$ cat src/rtl/mcu_int_pkg.sv
// -----------------------------------------------------------------------------
// mcu_int_pkg
// Shared definitions for the MCU interrupt controller:
//   - state_t    : controller FSM encoding (IDLE / REQ / SERVICE)
//   - ADDR_*     : config register addresses
//   - N_SRC_MAX  : largest supported source count (bit 15 of EN is GIE)
//   - IDX_W      : width of a source index
// -----------------------------------------------------------------------------
package mcu_int_pkg;

    localparam int N_SRC_MAX = 15;
    localparam int IDX_W     = 4;
    localparam int GIE_BIT   = 15;

    localparam logic [1:0] ADDR_EN   = 2'd0;
    localparam logic [1:0] ADDR_PEND = 2'd1;
    localparam logic [1:0] ADDR_ACT  = 2'd2;
    localparam logic [1:0] ADDR_MODE = 2'd3;

    typedef enum logic [1:0] {
        ST_IDLE    = 2'd0,
        ST_REQ     = 2'd1,
        ST_SERVICE = 2'd2
    } state_t;

endpackage

$ cat src/rtl/mcu_int_prio_enc.sv
// -----------------------------------------------------------------------------
// mcu_int_prio_enc
// Combinational fixed-priority encoder, lowest set index wins.
// Ports:
//   mask  in  W      request mask
//   valid out 1      at least one bit of mask is set
//   idx   out IDX_W  index of the lowest set bit (0 when valid=0)
// -----------------------------------------------------------------------------
module mcu_int_prio_enc
    import mcu_int_pkg::*;
#(
    parameter int W = 4
) (
    input  logic [W-1:0]     mask,
    output logic             valid,
    output logic [IDX_W-1:0] idx
);

    // Scan from the top down so the last hit (lowest index) is the result.
    always_comb begin
        valid = 1'b0;
        idx   = '0;
        for (int i = W - 1; i >= 0; i--) begin
            if (mask[i]) begin
                valid = 1'b1;
                idx   = IDX_W'(i);
            end
        end
    end

endmodule

$ cat src/rtl/mcu_int_ctrl.sv
// -----------------------------------------------------------------------------
// mcu_int_ctrl
// Interrupt controller between the MCU interrupt sources and the main
// controller: edge/level detection, pending/enable/mode registers, fixed
// priority (index 0 highest), one request/vector/ack handshake, and tracking
// of the in-service source until return-from-interrupt.
//
// Build option: define INT_NEST_EN to allow a higher-priority source to
// interrupt a running handler (ACT may then hold several bits). Without it,
// no request is raised while a handler is active.
//
// Ports:
//   clk        in   1      system clock
//   rst        in   1      synchronous active-high reset
//   src_in     in   N_SRC  raw source lines; bit 0 is async (2-flop synced)
//   cfg_we     in   1      config write strobe
//   cfg_addr   in   2      register select (0 EN, 1 PEND, 2 ACT, 3 MODE)
//   cfg_wdata  in   16     config write data
//   cfg_rdata  out  16     config read data, combinational from cfg_addr
//   int_req    out  1      interrupt request
//   int_vec    out  8      handler ROM address, valid while int_req=1
//   int_ack    in   1      controller accepted the request (pulse)
//   int_done   in   1      controller executed return-from-interrupt (pulse)
//   int_active out  1      a handler is in service
//   fsm_state  out  2      debug view of the controller FSM
//
// Handshake: int_req rises one cycle after a source becomes eligible, with
// int_vec registered alongside and frozen while int_req=1. The request is
// consumed by an int_ack pulse in any cycle where int_req=1 and the winning
// source is still enabled; int_req is low the following cycle. If the winner
// loses its enable while requesting, int_req drops and a later ack is ignored.
// -----------------------------------------------------------------------------
module mcu_int_ctrl
    import mcu_int_pkg::*;
#(
    parameter int         N_SRC      = 4,     // at most N_SRC_MAX
    parameter logic [7:0] VEC_BASE   = 8'h04,
    parameter logic [7:0] VEC_STRIDE = 8'h04
) (
    input  logic             clk,
    input  logic             rst,
    input  logic [N_SRC-1:0] src_in,
    input  logic             cfg_we,
    input  logic [1:0]       cfg_addr,
    input  logic [15:0]      cfg_wdata,
    output logic [15:0]      cfg_rdata,
    output logic             int_req,
    output logic [7:0]       int_vec,
    input  logic             int_ack,
    input  logic             int_done,
    output logic             int_active,
    output state_t           fsm_state
);

    // Registers
    logic             sync1, sync2;
    logic [N_SRC-1:0] line_prev;
    logic [N_SRC-1:0] en, pend, act, mode;
    logic             gie;
    state_t           state, state_next;
    logic [IDX_W-1:0] idx_q;
    logic [7:0]       vec_q;

    // Combinational
    logic [N_SRC-1:0] line, rise, elig;
    logic [N_SRC-1:0] req_bit, act_low_bit;
    logic [N_SRC-1:0] act_next, pend_next, pend_clr, w1c;
    logic             elig_v, act_v;
    logic [IDX_W-1:0] win_idx, act_idx;
    logic             req_live, ack_take, done_take, nest_req, load_req;
    logic [7:0]       vec_calc;
    logic             cfg_wdata_unused;

    assign cfg_wdata_unused = &{1'b0, cfg_wdata[14:N_SRC]};

    // Only the external pin is asynchronous; the others come from on-chip
    // synchronous logic and are used as-is.
    always_comb begin
        line    = src_in;
        line[0] = sync2;
    end

    assign rise = line & ~line_prev;
    assign elig = pend & en & {N_SRC{gie}};

    mcu_int_prio_enc #(.W(N_SRC)) u_elig_enc (
        .mask  (elig),
        .valid (elig_v),
        .idx   (win_idx)
    );

    mcu_int_prio_enc #(.W(N_SRC)) u_act_enc (
        .mask  (act),
        .valid (act_v),
        .idx   (act_idx)
    );

    assign req_bit     = N_SRC'(1) << idx_q;
    assign act_low_bit = N_SRC'(1) << act_idx;
    assign vec_calc    = VEC_BASE + 8'(win_idx) * VEC_STRIDE;

    // The latched winner stays "live" only while its enable and GIE hold.
    assign req_live  = ((en & req_bit) != '0) && gie;
    assign ack_take  = (state == ST_REQ) && req_live && int_ack;
    assign done_take = int_done && act_v;

    assign act_next = (act | (ack_take ? req_bit : '0))
                    & ~(done_take ? act_low_bit : '0);

    // Edge mode: a new rising edge beats any clear in the same cycle.
    // Level mode: PEND simply follows the line, clears have no effect.
    assign w1c       = (cfg_we && cfg_addr == ADDR_PEND) ? cfg_wdata[N_SRC-1:0] : '0;
    assign pend_clr  = w1c | (ack_take ? req_bit : '0);
    assign pend_next = (mode & line) | (~mode & ((pend & ~pend_clr) | rise));

`ifdef INT_NEST_EN
    assign nest_req = elig_v && act_v && (win_idx < act_idx);
`else
    assign nest_req = 1'b0;
`endif

    always_comb begin
        state_next = state;
        load_req   = 1'b0;
        case (state)
            ST_IDLE: begin
                if (elig_v) begin
                    state_next = ST_REQ;
                    load_req   = 1'b1;
                end
            end
            ST_REQ: begin
                // A withdrawn nested request falls back to the handler
                // that is still running, if any.
                if (!req_live) begin
                    state_next = (act_next != '0) ? ST_SERVICE : ST_IDLE;
                end else if (int_ack) begin
                    state_next = ST_SERVICE;
                end
            end
            ST_SERVICE: begin
                if (nest_req) begin
                    state_next = ST_REQ;
                    load_req   = 1'b1;
                end else if (act_next == '0) begin
                    state_next = ST_IDLE;
                end
            end
            default: state_next = ST_IDLE;
        endcase
    end

    always_ff @(posedge clk) begin
        if (rst) begin
            sync1     <= 1'b0;
            sync2     <= 1'b0;
            line_prev <= '0;
            en        <= '0;
            gie       <= 1'b0;
            pend      <= '0;
            act       <= '0;
            mode      <= '0;
            state     <= ST_IDLE;
            idx_q     <= '0;
            vec_q     <= '0;
        end else begin
            sync1     <= src_in[0];
            sync2     <= sync1;
            line_prev <= line;
            pend      <= pend_next;
            act       <= act_next;
            state     <= state_next;
            if (load_req) begin
                idx_q <= win_idx;
                vec_q <= vec_calc;
            end
            if (cfg_we) begin
                case (cfg_addr)
                    ADDR_EN: begin
                        en  <= cfg_wdata[N_SRC-1:0];
                        gie <= cfg_wdata[GIE_BIT];
                    end
                    ADDR_MODE: mode <= cfg_wdata[N_SRC-1:0];
                    default: ;
                endcase
            end
        end
    end

    always_comb begin
        cfg_rdata = '0;
        case (cfg_addr)
            ADDR_EN: begin
                cfg_rdata[N_SRC-1:0] = en;
                cfg_rdata[GIE_BIT]   = gie;
            end
            ADDR_PEND: cfg_rdata[N_SRC-1:0] = pend;
            ADDR_ACT:  cfg_rdata[N_SRC-1:0] = act;
            default:   cfg_rdata[N_SRC-1:0] = mode;
        endcase
    end

    assign int_req    = (state == ST_REQ);
    assign int_vec    = vec_q;
    assign int_active = act_v;
    assign fsm_state  = state;

endmodule
$ cat config.mk
export PLATFORM = asap7
export DESIGN_NAME = mcu_int_ctrl
export DESIGN_NICKNAME = d
export VERILOG_FILES = /design/src/rtl/mcu_int_pkg.sv /design/src/rtl/mcu_int_prio_enc.sv /design/src/rtl/mcu_int_ctrl.sv
export SDC_FILE = /design/constraint.sdc
export NUM_CORES = 1
export LEC_CHECK = 0
export ABC_AREA = 1
export BUFFER_PORTS_ARGS = -buffer_cell BUFx2_ASAP7_75t_R
export CORE_MARGIN = 1
export CORE_UTILIZATION = 40
export CORNER = TC
export DETAILED_ROUTE_END_ITERATION = 10
export PLACE_DENSITY = 0.74
export SETUP_SLACK_MARGIN = 5.0
export SYNTH_ARGS = -nofsm -noshare
export SYNTH_HDL_FRONTEND = slang
export SYNTH_SLANG_ARGS = --single-unit
$ cat constraint.sdc
# times in ps, capacitances in fF
create_clock -name clk -period 381 [get_ports clk]
set_input_delay 114.3 -clock clk [delete_from_list [all_inputs] [get_ports clk]]
set_output_delay 114.3 -clock clk [all_outputs]
set_load 1 [all_outputs]
==> results.yml, run 1 <==
worst_setup_path:
  critPathLaunchType: "primary input"
  cp.arrival_ps: 251
  required_ps: 267
  crit_fanout: 8
  worstSetupPathType: "in2out"
  endpoint_kind: "primary output"
sta:
  drv_slew: 0
  setup_ws_ps: 16.0
  rsz0062_at_grt: "false"
  tightest_slew_ps: 101
  period_needed_ps: 365
  fmax_mhz: 2740
  setup_viol: 0
  setup-tns-final_ps: 0
  hold_viol: 0
  period_share: 0.958
  skew_ps: 4.30
  maxSlewHeadroom: 0.684
detailed_routing:
  ant_nets: 0
  num_vias: 1753
  drc: 0
  wl_m3_um: 202
  drtIter0Drc: 42
  wl_um: 451
  drt_first_pass_iters: 4
  wl_m2_um: 170
  wl_m4_um: 53
  routed_via_density: 5.67
  post_drt_wl_per_cell_um: 1.46
logic_synthesis:
  yosys.area.top_type: "DFFHQNx1"
  ys_seq_area_frac: 0.340
  netlist.area_leader.share: 0.340
  synth_area_per_cell_um2: 0.116
  synth-simple-area-share: 0.299
  synth_compound_area_frac: 0.199
  ys_ff_latch: 30
  synth_xor_area_frac: 0.00624
  synth_cell_types: 29
  synth_fa_ha_area_frac: 0
  yosys_warnings: 1
  synth_comb_area_leader: "simple AND/OR/NAND/NOR gates"
  syn_area_um2: 25.7
  yosys-top-cells-area: "DFFHQNx1, NAND2x1, INVx1, BUFx2, AOI21x1"
  postSynthCellCount: 221
clocking:
  clock_path_buffers: 2
  post_cts_resized: 0
  clock_latency_ps: 50
  path_clk_slew_ps: 27
  hold_buffers: 0
  cts_setup_buffers: 0
  h-tree-depth: 2
  cts_tree: "done"
  cts.sinks: 30
  cts-root-buf: "BUFx2"
  cts_made_buffers: 5
floorplanning:
  die-area_um2: 100
  die_w_um: 10.0
  start_util: 0.414
  fp.dieH_um: 10.0
  core-area_um2: 62.2
  rows: 29
  ios: 55
worst_hold_path:
  hp-class: "reg2reg"
pwr:
  p_total_uw: 174
  power_density_mw_per_mm2: 6000
  cellLeakagePower_nw: 24.9
  vdd_drop_max_uv: 1630
finish:
  nets: 278
  synthToLayoutAreaGrowth_pct: 12.6
  n_antenna_cell: 0
  drive_gt1_frac: 0.287
grt:
  overflow: 0
  gr-usage-all-layers: 0.0572
  grt_pass1_vias: 1659
  grt_max_degree: 13
  grt_pass1_wl_um: 710
place:
  dp_worst_setup_slack_ps: 17.6
  place_congestion: 0.540
  place_hpwl_um: 373
  io_buffers: 27
job:
  drv_cap: 0
outcome:
  status: "finished, final reports clean"
## synth_stat cells, drive strengths merged
master / n
AND3: 6
NOR2: 15
AO21: 10
TIELO: 1
OA211: 10
NAND3: 5
OAI21: 2
DFFHQN: 30
AOI21: 11
AND4: 4
OAI22: 1
OA21: 4
NOR3: 4
XOR2: 1
BUF: 24
NAND2: 21
AO22: 1
OR4: 2
INV: 42
AND2: 11
OR3: 9
OR2: 1
AOI22: 6
## worst max-delay path, stage by stage
cell and delay, ps:
BUFx2 27, INVx1 23, NAND2x1 20, NOR2x1 12
OR3x1 32, BUFx2 21
## state kept, by name, indices dropped and copies added (netlist names)
register   cells
act            4
en             4
line_prev      4
mode           4
pend           4
int_vec        3
fsm_state      2
idx_q          2
gie            1
sync1          1
sync2          1
## routing by layer
layer	global-route usage	share of wire
M6	0	0
M2	0.112	0.38
M7	0	0
M5	0.0272	0.055
M4	0.0314	0.12
M3	0.110	0.45
## final timing paths
kind              slack (ps)                   endpoint             startpoint  cells after the start
hold reg to reg           49           sync2$_SDFF_PP0_       sync1$_SDFF_PP0_                      1
setup reg to reg          99  fsm_state[1]$_SDFFE_PP0P_  idx_q[1]$_SDFFE_PP0P_                      9
setup / recovery          16               cfg_rdata[0]            cfg_addr[1]                      6
hold / removal            49           sync2$_SDFF_PP0_       sync1$_SDFF_PP0_                      1
## cells in the final DEF (no fill, tap or decap)
| cell type | netlist | final |
|---|---|---|
| NOR3x1 | 4 | 4 |
| AOI22x1 | 6 | 6 |
| OAI22x1 | 1 | 1 |
| AO21x1 | 10 | 10 |
| DFFHQNx1 | 30 | 30 |
| OR2x2 | 1 | 1 |
| AO22x1 | 1 | 1 |
| INVx2 | 2 | 2 |
| NAND2x1 | 21 | 21 |
| INVx1 | 38 | 38 |
| OAI21x1 | 2 | 2 |
| TIELOx1 | 1 | 16 |
| OA21x2 | 4 | 4 |
| XOR2x2 | 1 | 1 |
| OA211x2 | 10 | 10 |
| INVx3 | 1 | 1 |
| OR3x1 | 9 | 9 |
| BUFx3 | 0 | 5 |
| AND2x2 | 11 | 11 |
| NOR2x2 | 2 | 2 |
| AND3x1 | 6 | 6 |
| NAND3x1 | 5 | 5 |
| AOI21x1 | 11 | 11 |
| BUFx2 | 22 | 34 |
| OR4x1 | 2 | 2 |
| AND4x1 | 4 | 4 |
| INVx4 | 1 | 1 |
| NOR2x1 | 13 | 13 |
## area by class of cell
cell class,instances,area [um^2]
clock buffers,7,0.510
well taps,58,1.69
multi-input cells,124,13.0
flip-flops and latches,30,8.75
inverters,42,1.94
repair buffers,32,2.41
tie cells,16,0.700
fillers,351,33.2
## logic make-up (layout without fill, tap and decap cells)
kind of cell,after synthesis,in the layout
simple gates,78,78
buf+inv,66,81
other cells,1,16
flops,30,30
compound gates,45,45
xor+xnor,1,1
## power by group
group	internal, mW	switching (mW)	total [mW]
combinational	0.0114	0.0145	0.0260
sequential	0.0967	0.00220	0.0990
clock	0.0185	0.0304	0.0489
## per-stage QoR
stage	hold slack, ps	instances	cell area (um^2)	utilization
4_1_cts	49.7	309	29.0	0.466
2_1_floorplan	48.9	236	26.4	-
3_5_place_dp	49.7	302	28.4	0.458
3_3_place_gp	49.3	302	28.4	0.458
6_report	49.2	309	29.0	0.466
5_1_grt	49.3	309	29.0	0.466
(Power assumes the default switching activity.)
==> run 2, diff against run 1 <==
--- a/config.mk
+++ b/config.mk
@@ -6,12 +6,11 @@
 export NUM_CORES = 1
 export LEC_CHECK = 0
 export ABC_AREA = 1
-export BUFFER_PORTS_ARGS = -buffer_cell BUFx2_ASAP7_75t_R
-export CORE_MARGIN = 1
 export CORE_UTILIZATION = 40
 export CORNER = TC
 export DETAILED_ROUTE_END_ITERATION = 10
-export PLACE_DENSITY = 0.74
+export DONT_BUFFER_PORTS = 1
+export PLACE_DENSITY = 0.66
 export SETUP_SLACK_MARGIN = 5.0
 export SYNTH_ARGS = -nofsm -noshare
 export SYNTH_HDL_FRONTEND = slang
==> results.yml, run 2 (same netlist as run 1, synthesis figures left out) <==
detailed_routing:
  drtIter0Drc: 10
  num_vias: 1619
  wl_um: 454
  routed_via_density: 5.84
  drc: 0
  post_drt_wl_per_cell_um: 1.64
  drt_first_pass_iters: 3
  ant_nets: 0
grt:
  grt_max_degree: 21
  overflow: 0
  grt_pass1_vias: 1595
  grt_pass1_wl_um: 722
  gr-usage-all-layers: 0.0592
floorplanning:
  rows: 29
  die_w_um: 10.0
  fp.dieH_um: 10.0
  ios: 55
  start_util: 0.414
  core-area_um2: 62.2
  die-area_um2: 100
finish:
  nets: 246
  layout_common_cells: "INVx1, DFFHQNx1, NAND2x1, TIELOx1, NOR2x1"
  n_antenna_cell: 0
  synthToLayoutAreaGrowth_pct: 3.29
  layout_commonest_cell: "INVx1"
  drive_gt1_frac: 0.183
clocking:
  cts-root-buf: "BUFx2"
  post_cts_resized: 0
  cts_made_buffers: 5
  clock_latency_ps: 51
  cts_tree: "done"
  h-tree-depth: 2
  hold_buffers: 0
  clock_path_buffers: 2
  cts.sinks: 30
  cts_setup_buffers: 0
  path_clk_slew_ps: 26
sta:
  hold_viol: 0
  setup-tns-final_ps: 0
  setup_viol: 0
  skew_ps: 4.80
  maxSlewHeadroom: 0.566
  drv_slew: 0
  period_share: 0.842
  tightest_slew_ps: 139
  period_needed_ps: 321
  rsz0062_at_grt: "false"
  fmax_mhz: 3120
outcome:
  status: "finished, final reports clean"
worst_setup_path:
  crit_fanout: 8
  cp.arrival_ps: 207
  slowest_delay_ps: 33
  cp_num_cells: 4
  r2r_start: "idx_q[1]$_SDFFE_PP0P_"
  cp_slowest_cell: "OR3x1"
  reg2reg_slack_ps: 99
  worstPathCellList: "INVx1, NAND2x1, NOR2x1, OR3x1"
  critPathTopFamily: "simple AND/OR/NAND/NOR gates"
  r2r_end: "fsm_state[1]$_SDFFE_PP0P_"
  crit_end: "cfg_rdata[0]"
  worstSetupPathType: "in2out"
  reg2regPathDepth: 8
  critPathLaunchType: "primary input"
  required_ps: 267
  path_buf_inv: 1
  endpoint_kind: "primary output"
  crit_start: "cfg_addr[1]"
pwr:
  p_total_uw: 167
  vdd_drop_max_uv: 1330
  power_density_mw_per_mm2: 6290
  cellLeakagePower_nw: 21.9
worst_hold_path:
  hp-class: "reg2reg"
  hold_path_startpoint: "sync1$_SDFF_PP0_"
place:
  place_hpwl_um: 363
  io_buffers: 0
  place_congestion: 0.500
job:
  drv_cap: 0
-- run 2: changes by cell type in the layout (fill, tap and decap cells not counted) --
cell   previous run  this run
BUFx3             5         0
BUFx2            34         7
-- run 2: cell type report --
| type | count | area (um^2) |
|---|---|---|
| clock buffer | 7 | 0.510 |
| fill | 325 | 35.6 |
| tie | 16 | 0.700 |
| tap | 58 | 1.69 |
| sequential | 30 | 8.75 |
| inverter | 42 | 1.94 |
| multi-input combinational | 124 | 13.0 |
-- run 2: power breakdown --
part | total (mW) | leakage, nW | internal [mW] | switching [mW]
clock | 0.0491 | 0.477 | 0.0184 | 0.0306
sequential | 0.0990 | 6.68 | 0.0967 | 0.00221
combinational | 0.0191 | 14.8 | 0.00751 | 0.0116
total | 0.167 | 21.9 | 0.123 | 0.0444
-- run 2: worst min-delay path by stage --
stage	to	slack, ps	depth (start not counted)
floorplan	sync2$_SDFF_PP0_	49	1
global placement	sync2$_SDFF_PP0_	49	1
detailed placement	sync2$_SDFF_PP0_	50	1
CTS	sync2$_SDFF_PP0_	49	1
global route	fsm_state[0]$_SDFFE_PP0P_	49	1
finish	sync2$_SDFF_PP0_	49	1
-- run 2: routing by layer --
metal  vias to the layer above  wire length, um  global-route usage
M3                          80              202               0.110
M5                           0               27              0.0243
M4                          34               52              0.0408
M6                           0                0                   0
M1                         673                -                   -
M7                           -                0                   0
M2                         832              171               0.117
-- run 2: stage by stage --
| stage | setup slack [ps] | cells | hold slack (ps) | instance area (um^2) | util |
|---|---|---|---|---|---|
| floorplan | 35.4 | 236 | 48.9 | 26.4 | - |
| global placement | 60.4 | 270 | 49.4 | 26.0 | 0.419 |
| detailed placement | 60.1 | 270 | 49.6 | 26.0 | 0.419 |
| CTS | 59.9 | 277 | 49.4 | 26.6 | 0.427 |
| global route | 54.7 | 277 | 49.5 | 26.6 | 0.427 |
| finish | 60.2 | 277 | 48.9 | 26.6 | 0.427 |
-- run 2: worst register-to-register path: stages, from the launching register on --
cell and delay, ps:
DFFHQNx1 93, NAND3x1 41, NAND2x1 15, OAI21x1 37, NOR3x1 31, AOI21x1 24
NAND2x1 14, OAI21x1 16, AOI21x1 10
==> run 3, diff against run 2 <==
==> constraint.sdc (replaced) <==
# times in ps, capacitances in fF
create_clock -name clk -period 300 [get_ports clk]
set_input_delay 90 -clock clk [delete_from_list [all_inputs] [get_ports clk]]
set_output_delay 90 -clock clk [all_outputs]
set_load 1 [all_outputs]
==> results.yml, run 3 (same netlist as run 1, synthesis figures left out) <==
detailed_routing:
  wl_m2_um: 172
  ant_nets: 0
  wl_um: 446
  wl_m3_um: 194
  drtIter0Drc: 17
  post_drt_wl_per_cell_um: 1.59
  drc: 0
  drt_first_pass_iters: 3
  routed_via_density: 5.85
  num_vias: 1639
  wl_m4_um: 52
floorplanning:
  die_w_um: 10.0
  core-area_um2: 62.2
  fp.dieH_um: 10.0
  ios: 55
  die-area_um2: 100
  rows: 29
  start_util: 0.414
grt:
  gr-usage-all-layers: 0.0571
  overflow: 0
  grt_pass1_wl_um: 710
  grt_pass1_vias: 1520
  grt_max_degree: 14
finish:
  final_core_util: 0.434
  n_antenna_cell: 0
  synthToLayoutAreaGrowth_pct: 5.05
  layout_common_cells: "INVx1, DFFHQNx1, NAND2x1, TIELOx1, NOR2x1"
  layout_commonest_cell: "INVx1"
  drive_gt1_frac: 0.207
  final_cells: 280
  nets: 249
sta:
  rsz0062_at_grt: "false"
  fmax_mhz: 3520
  drv_slew: 0
  period_share: 0.946
  setup-tns-final_ps: 0
  skew_ps: 4.66
  tightest_slew_ps: 88.2
  hold_viol: 0
  setup_viol: 0
  period_needed_ps: 284
  setup_ws_ps: 16.2
  timing.hold.ws_ps: 31.4
  maxSlewHeadroom: 0.724
clocking:
  post_cts_resized: 0
  cts_made_buffers: 5
  hold_buffers: 0
  clock_path_buffers: 2
  cts_setup_buffers: 0
  h-tree-depth: 2
  cts.sinks: 30
  cts-root-buf: "BUFx2"
  clock_latency_ps: 50
  path_clk_slew_ps: 29
  cts_tree: "done"
worst_setup_path:
  reg2reg_slack_ps: 24
  crit_fanout: 5
  critPathTopFamily: "flip-flops"
  endpoint_kind: "primary output"
  path_buf_inv: 1
  reg2regPathDepth: 9
  slowest_delay_ps: 74
  worstSetupPathType: "reg2out"
  cp.arrival_ps: 194
  required_ps: 210
  r2r_start: "idx_q[0]$_SDFFE_PP0P_"
  worstPathCellList: "INVx1, AND3x1, OR3x1"
  critPathLaunchType: "register"
  r2r_end: "fsm_state[1]$_SDFFE_PP0P_"
  cp_slowest_cell: "DFFHQNx1"
place:
  dp.cells: 273
  io_buffers: 0
  place_congestion: 0.506
  dp_worst_setup_slack_ps: 25.7
  place_hpwl_um: 367
pwr:
  p_int_uw: 157
  power.switching_uw: 55.4
  cellLeakagePower_nw: 22.7
  power_density_mw_per_mm2: 7850
  seq_power_share: 0.593
  p_sw_frac: 0.261
  vdd_drop_max_uv: 1500
  combPwrFrac: 0.119
  clockPowerShare: 0.289
job:
  drv_cap: 0
worst_hold_path:
  hold_path_startpoint: "rst"
  hold_depth: 1
  hp-class: "in2reg"
  whs_endpoint: "fsm_state[0]$_SDFFE_PP0P_"
outcome:
  status: "finished, final reports clean"
run 3: cell types whose count changed in the layout (fill, tap and decap cells not counted):
cell     change
NOR2x1       -1
INVx2        +1
NAND2x2      +1
AND2x2       -1
INVx1        -1
NAND2x1      -1
NOR2x2       +1
AND2x4       +1
BUFx3        +3
run 3: layer usage:
metal / vias to the layer above / share of wire / track usage
M1: 679 / - / -
M2: 841 / 0.39 / 0.119
M3: 91 / 0.43 / 0.103
M4: 28 / 0.12 / 0.0339
M5: 0 / 0.061 / 0.0260
M6: 0 / 0 / 0
M7: - / 0 / 0
run 3: final cells by class:
| class | instances | area, um^2 |
|---|---|---|
| fill | 329 | 35.2 |
| multi-input combinational | 124 | 13.1 |
| sequential | 30 | 8.75 |
| inverter | 42 | 1.95 |
| tap | 58 | 1.69 |
| tie | 16 | 0.700 |
| clock buffer | 7 | 0.510 |
| timing repair buffer | 3 | 0.262 |
run 3: worst max-delay path by stage:
stage | cells after the start | endpoint | from
after floorplan | 4 | cfg_rdata[0] | cfg_addr[0]
after global placement | 9 | fsm_state[1]$_SDFFE_PP0P_ | idx_q[0]$_SDFFE_PP0P_
after detailed placement | 9 | fsm_state[1]$_SDFFE_PP0P_ | idx_q[0]$_SDFFE_PP0P_
after CTS | 3 | cfg_rdata[0] | act[0]$_SDFF_PP0_
after global routing | 3 | cfg_rdata[0] | act[0]$_SDFF_PP0_
final | 3 | cfg_rdata[0] | act[0]$_SDFF_PP0_
run 3: power groups by stage:
stage | sequential, mW | combinational [mW] | clock [mW]
after floorplan | 0.130 | 0.0290 | 0
after global placement | 0.131 | 0.0249 | 0
after detailed placement | 0.131 | 0.0251 | 0
after CTS | 0.126 | 0.0252 | 0.0623
after global routing | 0.126 | 0.0267 | 0.0661
final | 0.126 | 0.0251 | 0.0612
run 3: through the flow:
step / cell area [um^2] / total power, mW
after floorplan: 26.6 / 0.159
after global placement: 26.5 / 0.156
after detailed placement: 26.5 / 0.156
after CTS: 27.0 / 0.213
after global routing: 27.0 / 0.219
final: 27.0 / 0.212
